## config.mk

```make
export PLATFORM = asap7
export DESIGN_NAME = ef_sram_port_arbiter_flat
export DESIGN_NICKNAME = d
export VERILOG_FILES = /design/src/rtl/ef_sram_port_arbiter_if.sv /design/src/rtl/ef_sram_port_arbiter.sv /design/src/flat_wrapper.sv
export SDC_FILE = /design/constraint.sdc
export NUM_CORES = 1
export LEC_CHECK = 0
export BUFFER_PORTS_ARGS = -buffer_cell BUFx2_ASAP7_75t_R
export CAP_MARGIN = 10
export CORE_ASPECT_RATIO = 0.9
export CORE_MARGIN = 2.5
export CORE_UTILIZATION = 30
export CORNER = TC
export CTS_BUF_LIST = BUFx2_ASAP7_75t_R BUFx4_ASAP7_75t_R BUFx8_ASAP7_75t_R
export DETAILED_ROUTE_END_ITERATION = 10
export GPL_ROUTABILITY_DRIVEN = 0
export MAX_ROUTING_LAYER = M5
export PLACE_DENSITY = 0.63
export SYNTH_ARGS = -nofsm -noshare
export SYNTH_HDL_FRONTEND = slang
export SYNTH_SLANG_ARGS = --single-unit
```

## constraint.sdc

```tcl
# times in ps, capacitances in fF
create_clock -name UserCLK -period 320 [get_ports UserCLK]
set_input_delay 32 -clock UserCLK [delete_from_list [all_inputs] [get_ports UserCLK]]
set_output_delay 32 -clock UserCLK [all_outputs]
set_load 5 [all_outputs]
```

## src/rtl/ef_sram_port_arbiter_if.sv

```systemverilog
// rtl/ef_sram_port_arbiter_if.sv - request/response and SRAM macro bundle for ef_sram_port_arbiter
//
// Groups the two fabric requester ports, the init status flag and the
// EF_SRAM macro pins into one bundle.
//   slave  modport : the arbiter (takes requests, drives the macro)
//   master modport : the fabric requesters and the macro model (drive
//                    requests and sram_rdata, observe everything else)
interface ef_sram_port_arbiter_if #(
    parameter int AW = 9,
    parameter int DW = 32
);
    logic          req0_valid;
    logic          req0_ready;
    logic          req0_we;
    logic [AW-1:0] req0_addr;
    logic [DW-1:0] req0_wdata;
    logic          resp0_valid;
    logic [DW-1:0] resp0_rdata;

    logic          req1_valid;
    logic          req1_ready;
    logic          req1_we;
    logic [AW-1:0] req1_addr;
    logic [DW-1:0] req1_wdata;
    logic          resp1_valid;
    logic [DW-1:0] resp1_rdata;

    logic          init_done;

    logic          sram_en;
    logic          sram_we;
    logic [AW-1:0] sram_addr;
    logic [DW-1:0] sram_wdata;
    logic [DW-1:0] sram_rdata;

    modport slave (
        input  req0_valid, req0_we, req0_addr, req0_wdata,
        input  req1_valid, req1_we, req1_addr, req1_wdata,
        input  sram_rdata,
        output req0_ready, resp0_valid, resp0_rdata,
        output req1_ready, resp1_valid, resp1_rdata,
        output init_done,
        output sram_en, sram_we, sram_addr, sram_wdata
    );

    modport master (
        output req0_valid, req0_we, req0_addr, req0_wdata,
        output req1_valid, req1_we, req1_addr, req1_wdata,
        output sram_rdata,
        input  req0_ready, resp0_valid, resp0_rdata,
        input  req1_ready, resp1_valid, resp1_rdata,
        input  init_done,
        input  sram_en, sram_we, sram_addr, sram_wdata
    );
endinterface

```

## src/rtl/ef_sram_port_arbiter.sv

```systemverilog
// rtl/ef_sram_port_arbiter.sv - two-port arbiter in front of the single-port EF_SRAM macro
//
// After reset the whole array (2^AW words) is zero-filled, one word per
// cycle, then valid/ready requests from two fabric ports are arbitrated
// onto the macro, at most one access per cycle.  Read data returns to the
// owning port two cycles after the handshake.
//
// Ports:
//   UserCLK  - sole clock, rising edge
//   RST      - asynchronous active-high reset
//   bus      - ef_sram_port_arbiter_if.slave: req0/req1 request ports,
//              resp0/resp1 read responses, init_done, sram_* macro pins
//
// Build option: define EF_SRAM_ARB_FIXED_PRIO_EN for fixed priority
// (port 0 always wins contention); otherwise round-robin.
module ef_sram_port_arbiter #(
    parameter int AW = 9,
    parameter int DW = 32
) (
    input  logic                  UserCLK,
    input  logic                  RST,
    ef_sram_port_arbiter_if.slave bus
);
    typedef enum logic {CLEAR = 1'b0, RUN = 1'b1} state_t;

    state_t        state;
    state_t        state_nxt;
    logic [AW-1:0] clr_cnt;
    logic          gnt0;
    logic          gnt1;
    logic          rdy0;
    logic          rdy1;
    logic          init_done_c;

    logic          sram_en_q;
    logic          sram_we_q;
    logic [AW-1:0] sram_addr_q;
    logic [DW-1:0] sram_wdata_q;
    // Owner tag of the read currently on the macro pins, then of the data
    // coming back one cycle later.
    logic          s_rd0;
    logic          s_rd1;
    logic          resp_v0;
    logic          resp_v1;

`ifdef EF_SRAM_ARB_FIXED_PRIO_EN
    always_comb begin
        gnt0 = bus.req0_valid;
        gnt1 = bus.req1_valid & ~bus.req0_valid;
    end
`else
    // rr_ptr names the port that wins the next contention; it flips away
    // from whichever port was just accepted.
    logic rr_ptr;

    always_comb begin
        gnt0 = bus.req0_valid & (~bus.req1_valid | ~rr_ptr);
        gnt1 = bus.req1_valid & (~bus.req0_valid |  rr_ptr);
    end

    always_ff @(posedge UserCLK or posedge RST) begin
        if (RST) begin
            rr_ptr <= 1'b0;
        end else if (rdy0) begin
            rr_ptr <= 1'b1;
        end else if (rdy1) begin
            rr_ptr <= 1'b0;
        end
    end
`endif

    // State register.
    always_ff @(posedge UserCLK or posedge RST) begin
        if (RST) begin
            state <= CLEAR;
        end else begin
            state <= state_nxt;
        end
    end

    // Next-state logic: leave CLEAR once the last address has been issued.
    always_comb begin
        state_nxt = state;
        case (state)
            CLEAR:   if (clr_cnt == {AW{1'b1}}) state_nxt = RUN;
            RUN:     state_nxt = RUN;
            default: state_nxt = CLEAR;
        endcase
    end

    // Output logic.
    always_comb begin
        rdy0        = 1'b0;
        rdy1        = 1'b0;
        init_done_c = 1'b0;
        if (state == RUN) begin
            rdy0        = gnt0;
            rdy1        = gnt1;
            init_done_c = 1'b1;
        end
    end

    // Macro command register, clear counter and read-owner pipeline.
    always_ff @(posedge UserCLK or posedge RST) begin
        if (RST) begin
            clr_cnt      <= '0;
            sram_en_q    <= 1'b0;
            sram_we_q    <= 1'b0;
            sram_addr_q  <= '0;
            sram_wdata_q <= '0;
            s_rd0        <= 1'b0;
            s_rd1        <= 1'b0;
            resp_v0      <= 1'b0;
            resp_v1      <= 1'b0;
        end else begin
            s_rd0   <= rdy0 & ~bus.req0_we;
            s_rd1   <= rdy1 & ~bus.req1_we;
            resp_v0 <= s_rd0;
            resp_v1 <= s_rd1;
            if (state == CLEAR) begin
                sram_en_q    <= 1'b1;
                sram_we_q    <= 1'b1;
                sram_addr_q  <= clr_cnt;
                sram_wdata_q <= '0;
                clr_cnt      <= clr_cnt + 1'b1;
            end else if (rdy0) begin
                sram_en_q    <= 1'b1;
                sram_we_q    <= bus.req0_we;
                sram_addr_q  <= bus.req0_addr;
                sram_wdata_q <= bus.req0_wdata;
            end else if (rdy1) begin
                sram_en_q    <= 1'b1;
                sram_we_q    <= bus.req1_we;
                sram_addr_q  <= bus.req1_addr;
                sram_wdata_q <= bus.req1_wdata;
            end else begin
                sram_en_q <= 1'b0;
                sram_we_q <= 1'b0;
            end
        end
    end

    assign bus.req0_ready  = rdy0;
    assign bus.req1_ready  = rdy1;
    assign bus.init_done   = init_done_c;
    assign bus.sram_en     = sram_en_q;
    assign bus.sram_we     = sram_we_q;
    assign bus.sram_addr   = sram_addr_q;
    assign bus.sram_wdata  = sram_wdata_q;
    assign bus.resp0_valid = resp_v0;
    assign bus.resp1_valid = resp_v1;
    assign bus.resp0_rdata = bus.sram_rdata;
    assign bus.resp1_rdata = bus.sram_rdata;
endmodule

```

## src/flat_wrapper.sv

```systemverilog
// flat-port wrapper written by rule: the top's interface ports become plain ports
module ef_sram_port_arbiter_flat 
#(
    parameter int AW = 9,
    parameter int DW = 32
)
  (UserCLK, RST, bus_req0_valid, bus_req0_we, bus_req0_addr, bus_req0_wdata, bus_req1_valid, bus_req1_we, bus_req1_addr, bus_req1_wdata, bus_sram_rdata, bus_req0_ready, bus_resp0_valid, bus_resp0_rdata, bus_req1_ready, bus_resp1_valid, bus_resp1_rdata, bus_init_done, bus_sram_en, bus_sram_we, bus_sram_addr, bus_sram_wdata);
  ef_sram_port_arbiter_if #(.AW(AW), .DW(DW)) bus_i ();
  input  logic UserCLK;
  input  logic RST;
  input wire logic [$bits(bus_i.req0_valid)-1:0] bus_req0_valid;
  input wire logic [$bits(bus_i.req0_we)-1:0] bus_req0_we;
  input wire logic [$bits(bus_i.req0_addr)-1:0] bus_req0_addr;
  input wire logic [$bits(bus_i.req0_wdata)-1:0] bus_req0_wdata;
  input wire logic [$bits(bus_i.req1_valid)-1:0] bus_req1_valid;
  input wire logic [$bits(bus_i.req1_we)-1:0] bus_req1_we;
  input wire logic [$bits(bus_i.req1_addr)-1:0] bus_req1_addr;
  input wire logic [$bits(bus_i.req1_wdata)-1:0] bus_req1_wdata;
  input wire logic [$bits(bus_i.sram_rdata)-1:0] bus_sram_rdata;
  output wire logic [$bits(bus_i.req0_ready)-1:0] bus_req0_ready;
  output wire logic [$bits(bus_i.resp0_valid)-1:0] bus_resp0_valid;
  output wire logic [$bits(bus_i.resp0_rdata)-1:0] bus_resp0_rdata;
  output wire logic [$bits(bus_i.req1_ready)-1:0] bus_req1_ready;
  output wire logic [$bits(bus_i.resp1_valid)-1:0] bus_resp1_valid;
  output wire logic [$bits(bus_i.resp1_rdata)-1:0] bus_resp1_rdata;
  output wire logic [$bits(bus_i.init_done)-1:0] bus_init_done;
  output wire logic [$bits(bus_i.sram_en)-1:0] bus_sram_en;
  output wire logic [$bits(bus_i.sram_we)-1:0] bus_sram_we;
  output wire logic [$bits(bus_i.sram_addr)-1:0] bus_sram_addr;
  output wire logic [$bits(bus_i.sram_wdata)-1:0] bus_sram_wdata;
  assign bus_i.req0_valid = bus_req0_valid;
  assign bus_i.req0_we = bus_req0_we;
  assign bus_i.req0_addr = bus_req0_addr;
  assign bus_i.req0_wdata = bus_req0_wdata;
  assign bus_i.req1_valid = bus_req1_valid;
  assign bus_i.req1_we = bus_req1_we;
  assign bus_i.req1_addr = bus_req1_addr;
  assign bus_i.req1_wdata = bus_req1_wdata;
  assign bus_i.sram_rdata = bus_sram_rdata;
  assign bus_req0_ready = bus_i.req0_ready;
  assign bus_resp0_valid = bus_i.resp0_valid;
  assign bus_resp0_rdata = bus_i.resp0_rdata;
  assign bus_req1_ready = bus_i.req1_ready;
  assign bus_resp1_valid = bus_i.resp1_valid;
  assign bus_resp1_rdata = bus_i.resp1_rdata;
  assign bus_init_done = bus_i.init_done;
  assign bus_sram_en = bus_i.sram_en;
  assign bus_sram_we = bus_i.sram_we;
  assign bus_sram_addr = bus_i.sram_addr;
  assign bus_sram_wdata = bus_i.sram_wdata;
  ef_sram_port_arbiter #(.AW(AW), .DW(DW)) u_core (.UserCLK(UserCLK), .RST(RST), .bus(bus_i));
endmodule
```

# --- Yosys cells after proc, flatten, opt, wreduce, memory -nomap -nowiden ---
# Index checks and enable logic that the tools add are counted.
word_totals:
  input_bits: 120
  ff_bits: 58
  wordCells: 46
  out_inout_bits: 112
classes:
  reduce_logical: 1
  eq_ne: 2
  mux: 19
  add_sub_neg: 1
  n_bitwise: 12
op_table:
  columns: ["op", "count"]
  rows:
  - ["$mux 32", 3]
  - ["$mux 9", 3]
  - ["$mux 1", 12]
  - ["$add 9x1->9 const B", 1]
  - ["$eq 9x9->1 const B", 1]
  - ["$not 1->1", 6]
  - ["$and 1x1->1", 4]
  - ["$ne 3x3->1 const B", 1]
  - ["$or 1x1->1", 2]
  - ["$pmux 1 s2", 1]
  - ["$reduce_bool 2->1", 1]

# --- Logic depth before layout (Yosys ltp) ---
# Gate-level depths: netlist of the first run.
logic_depth:
  word_depth: 7
  ltp_mapped: 7
  ltp_nobuf: 6

# --- Worst setup path after synthesis of the first run ---
# No wires, ideal clock.
synth_timing:
  path_kind: "register -> register"
  start: "reg u_core.state"
  end: "reg u_core.clr_cnt[7]"
  n_path_buf: 1
  t_required_ps: 295.9
  setup_slack_ps: 68.2
  arrival_time_ps: 227.6
  setup_ps: 24.1
  synth_period_minus_slack_ps: 251.8
  stages_incl_launch_ff: 7
  path_cell_list: "DFFASRHQNx1 > BUFx6f > INVx3 > OR3x1 > OR3x1 > OR4x1 > XNOR2x1"
synth_rtl:
  columns: ["item", "line", "source"]
  rows:
  - ["start: declaration", "ef_sram_port_arbiter.sv:26", "state_t state;"]
  - ["start signal: assignment", "ef_sram_port_arbiter.sv:77", "state <= state_nxt;"]
  - ["end signal: assignment", "ef_sram_port_arbiter.sv:125", "clr_cnt <= clr_cnt + 1'b1;"]
  - ["end: declaration", "ef_sram_port_arbiter.sv:28", "logic [AW-1:0] clr_cnt;"]

# --- Final worst setup path of the first run ---
layout_timing:
  start: "reg u_core.state"
  end: "reg u_core.sram_addr_q[0] (netlist: u_core.bus.sram_addr[0])"
layout_via:
  elab_chain_len: 3
  word_cells_on_any_way: 5
  cone_classes: "eq/ne (1); mux (4)"
layout_lines:
  columns: ["item", "line", "source"]
  rows:
  - ["$mux 1", "ef_sram_port_arbiter.sv:96", "if (state == RUN) begin"]
  - ["$mux 9", "ef_sram_port_arbiter.sv:126", "end else if (rdy0) begin"]
  - ["$mux 9", "ef_sram_port_arbiter.sv:120", "if (state == CLEAR) begin"]
  - ["end signal: assignment", "ef_sram_port_arbiter.sv:123", "sram_addr_q <= clr_cnt;"]
  - ["end signal: assignment", "ef_sram_port_arbiter.sv:129", "sram_addr_q <= bus.req0_addr;"]
  - ["end signal: assignment", "ef_sram_port_arbiter.sv:134", "sram_addr_q <= bus.req1_addr;"]
  - ["end: declaration", "ef_sram_port_arbiter.sv:37", "logic [AW-1:0] sram_addr_q;"]
# Several ways; a longest one is shown, not always the timed one.
# A chain may end at the register's enable or synchronous reset.

==> run summary, run 1 <==
Avg WL per Cell - 2.16 microns
Setup tns final - 0 ps
Core ar. - 160 sq um
Port Buffers - 135
Yosys reg bits - 58
Final hold vios - 0
RSZ-0062 raised after global routing - false
M4 WL - 205 microns
Clk Latency, worst-skew pair - 62 ps
Int Pwr - 0.000213 W
Critical Path AT - 358 ps
Final setup viols - 0
Overflow after GRT - 0
Max Slew Vio Count - 0
CTS tree - done
Overall routing resource usage - 0.0659
DRT M2 WL - 496 microns
Worst hold path class - in2reg
Max-slew headroom - 0.536
Ys flop type - DFFASRHQNx1
Initial Utilization - 0.310
First DRT Iteration DRCs - 40
Top layer in use - M5
H-tree levels - 3
Sequential share of the synthesized area - 0.442
Mapped Avg Cell Area - 0.123 sq um
Critical path's slowest cell - DFFASRHQNx1
Hold path startpoint - bus_req0_wdata[24]
Critical path class - reg2reg
Hold depth - 3
Worst setup SP type - flip-flop
Gate power share - 0.105
Via Count - 3,760
Crit-path max FO - 66
Worst hold path endpoint - u_core.bus.sram_wdata[24]$_DFFE_PP0P_
Nets - 653
CTS Buf Count - 9
Net Sw Frac - 0.301
Crit-path most repeated cell - BUFx3
Worst r2r dst - u_core.bus.sram_addr[0]$_DFFE_PP0P_
M3 wire len - 531 microns
Vias in the first global route - 3,428
Reg-to-reg startpoint - u_core.state$_DFF_PP0_
Boundary pin count - 232
Cell Chain, Critical Path - BUFx3, BUFx3, OR3x1, BUFx24, OAI22x1, AO21x1
Yosys top cell by area - DFFASRHQNx1
Largest net degree at the start of global routing - 67
Die Y-Extent - 17.2 microns
Net Switching - 0.0000917 W
DR vias/cell - 6.01
Row Count - 44
Die area - 320 sq um
Final WL - 1350 microns
Yosys warns - 1
Static leakage power - 51.6 nW
R2R depth - 6
First-pass GRT wire length - 1990 microns
Actual slew at the worst max-slew pin - 148 ps
Final worst path period share - 0.979
Post-synthesis cell type count - 23
Max incr delay on CP - 76 ps
DRT Pass-1 Iters - 3
Worst endpoint required time - 365 ps
Synth Cell Area - 49.7 sq um
Synth area leaders - DFFASRHQNx1 44%, AO21x1 14%, BUFx2 12%
Final worst slack - 6.83 ps
Asr flop ratio synth - 1.00
Peak VDD IR - 0.00181 V
Place WS - 44.2 ps
Max Buffers Root-to-Sink - 2
Worst Clk Skew - 4.23 ps
Worst setup EP type - flip-flop
Layout area overhead - 22.9%
Max-cap viol count - 0
Synth top area share - 0.442
Clock power frac - 0.485
Flop2flop setup slack - 7 ps
Die width - 18.6 microns
Max frequency - 3190 MHz
Sequential Power Share - 0.409
Ant diodes - 0
Clk pin slew, worst setup/hold paths - 21 ps
Post-route ant nets - 0
Layout cell share with drive strength beyond 1 - 0.349
DRC - 0
Status - completed
Clk sinks - 58
PD cells - 4980 nW/um^2
Multi-input gate area - 18.5 sq um
FF/Latch Area - 22.0 sq um
Detail Placement HPWL - 1060 microns
Fin crit period - 313 ps
Layout fillers - 854
Post-Synthesis Cells - 405
Root Buffer - BUFx4
[layout by cell type (no fill, tap or decap)]
master       instances
AO211x2              1
OR2x2                2
BUFx24               1
AND2x2              14
BUFx5                1
BUFx3                5
TIEHIx1             58
OAI21x1              8
BUFx4                9
BUFx2              142
AO221x1              6
OA211x2              1
BUFx6f               1
DFFASRHQNx1         58
BUFx8                1
XNOR2x1              2
OR4x1                2
INVx3                1
XNOR2x2              4
INVx1               60
INVx2                5
AO21x1              77
OAI22x1              1
OR5x1                1
AND3x1              32
OR3x1               12
NOR2x1              33
[state kept, by name (all words and copies together) (netlist names)]
register / cells
u_core.bus.resp0_valid: 1
u_core.bus.resp1_valid: 1
u_core.bus.sram_addr: 9
u_core.bus.sram_en: 1
u_core.bus.sram_wdata: 32
u_core.bus.sram_we: 1
u_core.clr_cnt: 9
u_core.rr_ptr: 1
u_core.s_rd0: 1
u_core.s_rd1: 1
u_core.state: 1
[critical path: cells and delay by family, from the launching register on]
| family | cells | cell delay, ps |
|---|---|---|
| AOI/OAI and AO/OA | 2 | 57 |
| buffers and inverters | 3 | 86 |
| DFF | 1 | 76 |
| and+or+nand+nor | 1 | 37 |
[layout make-up]
class                   count  area share
clock buffers              13      0.0215
clock inverters             3     0.00286
inverters                  63      0.0460
multi-input cells         196       0.302
flip-flops and latches     58       0.360
well taps                  88      0.0420
tie cells                  58      0.0415
repair buffers            147       0.184
[routing by layer]
layer / up-vias / GRT usage
M6: 0 / -
M7: - / -
M4: 161 / 0.0415
M5: 0 / 0.0250
M1: 1422 / -
M3: 283 / 0.0807
M2: 1894 / 0.106
[worst max-delay path by stage]
stage / startpoint / to / slack (ps) / cells after the start
floorplan: u_core.state$_DFF_PP0_ / u_core.clr_cnt[7]$_DFFE_PP0N_ / 68 / 6
global placement: u_core.state$_DFF_PP0_ / u_core.bus.sram_wdata[26]$_DFFE_PP0P_ / 50 / 5
detailed placement: u_core.state$_DFF_PP0_ / u_core.bus.sram_wdata[6]$_DFFE_PP0P_ / 44 / 5
CTS: u_core.state$_DFF_PP0_ / bus_req1_ready / 2 / 4
global route: u_core.state$_DFF_PP0_ / bus_req1_ready / 0.2 / 4
finish: u_core.state$_DFF_PP0_ / u_core.bus.sram_addr[0]$_DFFE_PP0P_ / 7 / 6
[cells by family after synthesis]
family                 synth area share
AO/OA/AOI/OAI                     0.182
XOR/XNOR                         0.0199
buffers and inverters             0.186
flip-flops                        0.442
other                          0.000879
AND/OR/NAND/NOR                   0.170
[synthesized netlist by cell type (2+ instances only)]
cell type and n:
DFFASRHQNx1 58, OR3x1 12, AO221x1 6, INVx1 61
AND3x1 32, OAI21x1 8, XNOR2x2 4, OR2x2 2
XNOR2x1 2, NOR2x1 33, OR4x1 2, AND2x2 14
AO21x1 77, BUFx2 85
[stage by stage]
step	std cells	hold slack [ps]	instance area (sq um)	power (W)	util
2_1_floorplan	462	29.1	52.2	0.000174	-
3_3_place_gp	605	47.2	59.3	0.000159	0.369
3_5_place_dp	605	47.0	59.3	0.000160	0.369
4_1_cts	625	1.17	61.1	0.000307	0.381
5_1_grt	626	0.964	61.1	0.000317	0.381
6_report	626	5.60	61.1	0.000305	0.381
[power groups by stage]
stage                     combinational, W  sequential [W]  clock [W]
after global placement           0.0000310        0.000128          0
final                            0.0000320        0.000125   0.000148
after floorplan                  0.0000459        0.000129          0
after CTS                        0.0000318        0.000125   0.000151
after detailed placement         0.0000311        0.000128          0
after global routing             0.0000341        0.000125   0.000159
[timing repair]
action | CTS | global route
endpoints found under the hold margin | 3 | 5
pin swaps | 0 | 1
endpoints found under the setup margin | 1 | 1
gates resized for setup | 3 | 0
hold buffers | 3 | 1
setup buffers | 1 | 0
(Power assumes the default switching activity.)
==> inputs of run 2 (changes only) <==
--- a/config.mk
+++ b/config.mk
@@ -19,3 +19,4 @@
 export SYNTH_ARGS = -nofsm -noshare
 export SYNTH_HDL_FRONTEND = slang
 export SYNTH_SLANG_ARGS = --single-unit
+export TNS_END_PERCENT = 30
==> constraint.sdc (replaced) <==
# times in ps, capacitances in fF
create_clock -name UserCLK -period 395 [get_ports UserCLK]
set_input_delay 39.5 -clock UserCLK [delete_from_list [all_inputs] [get_ports UserCLK]]
set_output_delay 39.5 -clock UserCLK [all_outputs]
set_load 5 [all_outputs]
==> run 2 against run 1 <==
Final cell count shrank 0.80%. Power is 15% lower. Worst setup slack better by 19 ps. Clock power decreased by 10%. Sequential power down 19%. Via count did not move. Hold slack better by 8.9 ps.
==> run summary, run 2 (synthesis results as in run 1) <==
Peak VDD IR - 0.00123 V (-32%)
DRC - 0 (unchanged)
Worst endpoint required time - 356 ps (-10 ps)
Worst Clk Skew - 4.38 ps (+0.153 ps)
DR vias/cell - 6.05 (+0.81%)
Die width - 18.6 microns (unchanged)
Inst Count DP - 602 (-0.50%)
Boundary pin count - 232 (unchanged)
Reg-to-reg startpoint - u_core.state$_DFF_PP0_
R2R depth - 5 (-1)
Overflow after GRT - 0 (unchanged)
Core ar. - 160 sq um (unchanged)
Die area - 320 sq um (unchanged)
Via Count - 3,760 (unchanged)
Final WL - 1320 microns (-2.5%)
Crit-path max FO - 43 (-35%)
Port Buffers - 135 (unchanged)
Max-slew headroom - 0.183 (-0.353)
Fin crit period - 369 ps
M3 wire len - 537 microns (+1.1%)
Clk sinks - 58 (unchanged)
Nets - 648 (-0.77%)
Worst setup EP type - primary output
Ant diodes - 0 (unchanged)
First-pass GRT wire length - 1970 microns (-1.0%)
H-tree levels - 3 (unchanged)
RSZ-0062 raised after global routing - false
CTS tree - done
Root Buffer - BUFx4
Row Count - 44 (unchanged)
Worst hold path endpoint - u_core.bus.sram_wdata[26]$_DFFE_PP0P_
Clk Latency, worst-skew pair - 63 ps (about the same)
Most frequent cells in the layout - 140 x BUFx2, 77 x AO21x1, 60 x INVx1
First DRT Iteration DRCs - 50 (+25%)
Overall routing resource usage - 0.0643 (-0.00156)
Avg WL per Cell - 2.12 microns (-1.7%)
Max reg flops - 32 (unchanged)
Max-cap viol count - 0 (unchanged)
Initial Utilization - 0.310 (unchanged)
Clk pin slew, worst setup/hold paths - 20 ps (about the same)
PD cells - 4270 nW/um^2 (-14%)
M4 WL - 216 microns (+5.4%)
Max frequency - 2710 MHz
Vias in the first global route - 3,554 (+3.7%)
Flop2flop setup slack - 68 ps (+61 ps)
Post-CTS setup repair buffer count - 0 (-1)
Max Slew Vio Count - 0 (unchanged)
Fin util - 0.378 (-0.00364)
Final setup viols - 0 (unchanged)
CTS Buf Count - 9 (unchanged)
Critical path class - reg2out
FF/Latch Area - 22.0 sq um (unchanged)
Layout fillers - 835 (-2.2%)
Hold path startpoint - bus_req0_wdata[26]
Worst r2r dst - u_core.bus.sram_wdata[27]$_DFFE_PP0P_
Post-Layout Cell Count - 621 (-0.80%)
Multi-input gate area - 18.5 sq um (unchanged)
Setup tns final - 0 ps (unchanged)
Die Y-Extent - 17.2 microns (unchanged)
Critical Path AT - 330 ps (-29 ps)
Layout area overhead - 21.7%
DRT Pass-1 Iters - 2 (-1)
Status - completed
Largest net degree at the start of global routing - 67 (unchanged)
Hold depth - 3 (unchanged)
Post-route ant nets - 0 (unchanged)
Final worst path period share - 0.934
DRT M2 WL - 452 microns (-8.9%)
Worst hold path class - in2reg
Actual slew at the worst max-slew pin - 261 ps (+113 ps)
Static leakage power - 49.9 nW (-3.3%)
Layout cell share with drive strength beyond 1 - 0.343 (-0.00610)
Detail Placement HPWL - 1010 microns (-4.0%)
Worst setup SP type - flip-flop
Final hold vios - 0 (unchanged)
Max Buffers Root-to-Sink - 2 (unchanged)
Commonest non-fill, non-tap cell in the layout - BUFx2
==> run 2: cell types whose count changed in the layout (fill, tap and decap cells not counted), sizes merged <==
| cell | before | now |
|---|---|---|
| INV | 66 | 65 |
| BUF | 160 | 156 |
==> run 2: repair_timing <==
action,CTS,global route
hold buffers,2,1
hold endpoints to repair,2,1
setup endpoints to repair,0,0
gates resized for setup,0,0
==> run 2: worst max-delay path by stage <==
stage / start / end / slack [ps] / cells past startpoint
after global placement: u_core.state$_DFF_PP0_ / u_core.bus.sram_addr[2]$_DFFE_PP0P_ / 94 / 5
after global routing: u_core.state$_DFF_PP0_ / bus_req0_ready / 12 / 3
after CTS: u_core.state$_DFF_PP0_ / bus_req1_ready / 21 / 4
after detailed placement: u_core.state$_DFF_PP0_ / u_core.bus.sram_addr[7]$_DFFE_PP0P_ / 90 / 5
after floorplan: u_core.state$_DFF_PP0_ / u_core.clr_cnt[7]$_DFFE_PP0N_ / 143 / 6
final: u_core.state$_DFF_PP0_ / bus_req0_ready / 26 / 3
==> run 2: power breakdown <==
group          total (W)  leakage (nW)  switching, W  internal [W]
Clock           0.000133          2.03     0.0000606     0.0000720
Sequential      0.000101          8.69             0      0.000101
Combinational  0.0000252          39.2     0.0000125     0.0000127
==> run 2: layer usage <==
layer,part of all wire,GRT usage
M7,0,-
M6,0,-
M5,0.084,0.0238
M4,0.16,0.0467
M3,0.41,0.0844
M2,0.34,0.0919
==> run 2: layout make-up <==
class                      instances  area share
clock buffer                      14      0.0262
clock inverter                     2     0.00193
inverter                          63      0.0465
multi-input combinational        196       0.305
sequential                        58       0.363
tap                               88      0.0424
tie                               58      0.0419
timing repair buffer             142       0.173
==> run 2: per-stage QoR <==
stage	hold slack [ps]	setup slack (ps)	total power [W]	area (sq um)
4_1_cts	1.43	21.5	0.000263	60.5
3_5_place_dp	47.2	90.1	0.000129	58.6
2_1_floorplan	36.6	143	0.000141	52.2
3_3_place_gp	47.7	93.8	0.000129	58.6
6_report	14.5	25.9	0.000259	60.6
5_1_grt	9.13	11.5	0.000270	60.6
==> run 2: critical path, cell delays in order (launching register included) <==
cell and delay [ps]:
DFFASRHQNx1 96, AO211x2 40, INVx2 66, BUFx2 53
==> inputs of run 3 (changes only) <==
--- a/config.mk
+++ b/config.mk
@@ -7,6 +7,8 @@
 export LEC_CHECK = 0
 export BUFFER_PORTS_ARGS = -buffer_cell BUFx2_ASAP7_75t_R
 export CAP_MARGIN = 10
+export CELL_PAD_IN_SITES_DETAIL_PLACEMENT = 0
+export CELL_PAD_IN_SITES_GLOBAL_PLACEMENT = 1
 export CORE_ASPECT_RATIO = 0.9
 export CORE_MARGIN = 2.5
 export CORE_UTILIZATION = 30
@@ -15,7 +17,8 @@
 export DETAILED_ROUTE_END_ITERATION = 10
 export GPL_ROUTABILITY_DRIVEN = 0
 export MAX_ROUTING_LAYER = M5
-export PLACE_DENSITY = 0.63
+export PLACE_DENSITY = 0.8
+export SLEW_MARGIN = 0
 export SYNTH_ARGS = -nofsm -noshare
 export SYNTH_HDL_FRONTEND = slang
 export SYNTH_SLANG_ARGS = --single-unit
==> run 3 against run 2 <==
Register-to-register slack got worse by 11 ps. Sequential power about the same. Sequential share of layout area increased by 0.13 points. Maximum frequency rose by 0.84%. Largest power group unchanged. Highest routed layer unchanged.
==> run summary, run 3 (synthesis results as in run 1) <==
Die area - 320 sq um (unchanged)
Max incr delay on CP - 97 ps (about the same)
Resized cells post-CTS - 0 (unchanged)
Clk pin slew, worst setup/hold paths - 20 ps (about the same)
Peak VDD IR - 0.00148 V (+21%)
Reg-to-reg startpoint - u_core.state$_DFF_PP0_
CP top delay family - flip-flops
Actual slew at the worst max-slew pin - 268 ps (+6.24 ps)
Port Buffers - 135 (unchanged)
Flop2flop setup slack - 57 ps (-11 ps)
Worst endpoint required time - 356 ps (about the same)
Hold depth - 3 (unchanged)
Initial Utilization - 0.310 (unchanged)
Fin util - 0.376 (-0.00136)
Worst setup EP type - primary output
Clk Latency, worst-skew pair - 62 ps (about the same)
Overall routing resource usage - 0.0634 (-0.000994)
Critical path's slowest cell - DFFASRHQNx1
Via Count - 3,717 (-1.1%)
Root Buffer - BUFx4
Worst Clk Skew - 3.81 ps (-0.572 ps)
Most frequent cells in the layout - 141 x BUFx2, 77 x AO21x1, 60 x INVx1
Nets - 648 (unchanged)
Worst hold path class - in2reg
Layout cell share with drive strength beyond 1 - 0.343 (unchanged)
Detail Placement HPWL - 999 microns (-1.6%)
Max-cap viol count - 0 (unchanged)
GRT M3 Usage - 0.0793 (-0.00507)
Die width - 18.6 microns (unchanged)
GRT M4 Usage - 0.0476 (+0.000854)
Static leakage power - 49.5 nW (-0.72%)
Final worst path period share - 0.927 (-0.00775)
Layer carrying the most global-route usage - M2
Overflow after GRT - 0 (unchanged)
Post-route ant nets - 0 (unchanged)
First DRT Iteration DRCs - 99 (+98%)
Max frequency - 2730 MHz (+0.84%)
Final setup viols - 0 (unchanged)
Final hold vios - 0 (unchanged)
Core ar. - 160 sq um (unchanged)
Die Y-Extent - 17.2 microns (unchanged)
CTS Buf Count - 9 (unchanged)
PD cells - 4070 nW/um^2 (-4.8%)
Layout area overhead - 21.3%
Worst hold path endpoint - u_core.bus.sram_addr[1]$_DFFE_PP0P_
Avg WL per Cell - 2.09 microns (-1.3%)
CTS tree - done
Cell Chain, Critical Path - INVx3, BUFx3, OA211x2, BUFx2
RSZ-0062 raised after global routing - false
Clk sinks - 58 (unchanged)
H-tree levels - 3 (unchanged)
Final WL - 1300 microns (-1.3%)
Fin crit period - 366 ps (-3.06 ps)
Setup tns final - 0 ps (unchanged)
Ant diodes - 0 (unchanged)
Crit-path max FO - 40 (-7.0%)
Place WS - 87.0 ps (-3.10 ps)
Max Buffers Root-to-Sink - 2 (unchanged)
Row Count - 44 (unchanged)
Max-slew headroom - 0.164 (-0.0195)
Layout fillers - 831 (-0.48%)
DRC - 0 (unchanged)
DRT Pass-1 Iters - 3 (+1)
Largest net degree at the start of global routing - 67 (unchanged)
Worst setup SP type - flip-flop
WP buf/inv - 3 (+1)
Critical path class - reg2out
GR Util M2 - 0.0954 (+0.00348)
R2R depth - 5 (unchanged)
Vias in the first global route - 3,525 (-0.82%)
Final worst slack - 29.0 ps (+3.06 ps)
Critical Path AT - 327 ps (-3 ps)
Status - completed
Boundary pin count - 232 (unchanged)
Multi-input gate area - 18.5 sq um (unchanged)
FF/Latch Area - 22.0 sq um (unchanged)
First-pass GRT wire length - 1960 microns (-0.41%)
Hold path startpoint - bus_req1_addr[1]
Worst r2r dst - u_core.bus.sram_addr[0]$_DFFE_PP0P_
CTS Hold Bufs - 1 (-1)
Max Slew Vio Count - 0 (unchanged)
Commonest non-fill, non-tap cell in the layout - BUFx2
Max reg flops - 32 (unchanged)
Post-CTS setup repair buffer count - 0 (unchanged)
DR vias/cell - 5.99 (-1.1%)
-- run 3: power breakdown --
part | internal, W | switching [W]
sequential | 0.000101 | 0
clock | 0.0000583 | 0.0000612
combinational | 0.0000127 | 0.0000123
-- run 3: through the flow --
step           instance area, sq um  std cells  hold WS [ps]  power [W]
5_1_grt                        60.3        621          8.94   0.000257
4_1_cts                        60.2        619        0.0415   0.000250
2_1_floorplan                  52.2        462          36.6   0.000141
3_5_place_dp                   58.6        602          47.1   0.000129
3_3_place_gp                   58.6        602          47.3   0.000128
6_report                       60.3        621          14.6   0.000246
-- run 3: how the worst max path moves through the flow --
| stage | from | end | slack, ps | depth (start not counted) |
|---|---|---|---|---|
| 3_3_place_gp | u_core.state$_DFF_PP0_ | u_core.bus.sram_addr[2]$_DFFE_PP0P_ | 92 | 5 |
| 4_1_cts | u_core.state$_DFF_PP0_ | bus_req1_ready | 20 | 4 |
| 2_1_floorplan | u_core.state$_DFF_PP0_ | u_core.clr_cnt[7]$_DFFE_PP0N_ | 143 | 6 |
| 3_5_place_dp | u_core.state$_DFF_PP0_ | u_core.bus.sram_addr[4]$_DFFE_PP0P_ | 87 | 5 |
| 6_report | u_core.state$_DFF_PP0_ | bus_req1_ready | 29 | 4 |
| 5_1_grt | u_core.state$_DFF_PP0_ | bus_req1_ready | 14 | 4 |
-- run 3: layout make-up --
cell class / count / area share
multi-input cells: 196 / 0.306
tie cells: 58 / 0.0420
clock inverters: 3 / 0.00290
inverters: 63 / 0.0466
flip-flops and latches: 58 / 0.364
clock buffers: 13 / 0.0217
repair buffers: 142 / 0.173
well taps: 88 / 0.0425
-- run 3: worst min-delay path: cells and delay by family --
family,cells,cell delay (ps)
AO/OA/AOI/OAI,2,38
buffers and inverters,1,15
-- run 3: per-layer routing --
layer | wire length, microns | vias to the layer above
M3 | 506 | 266
M5 | 101 | 0
M7 | 0 | -
M4 | 235 | 146
M2 | 456 | 1892
M6 | 0 | 0
M1 | - | 1413
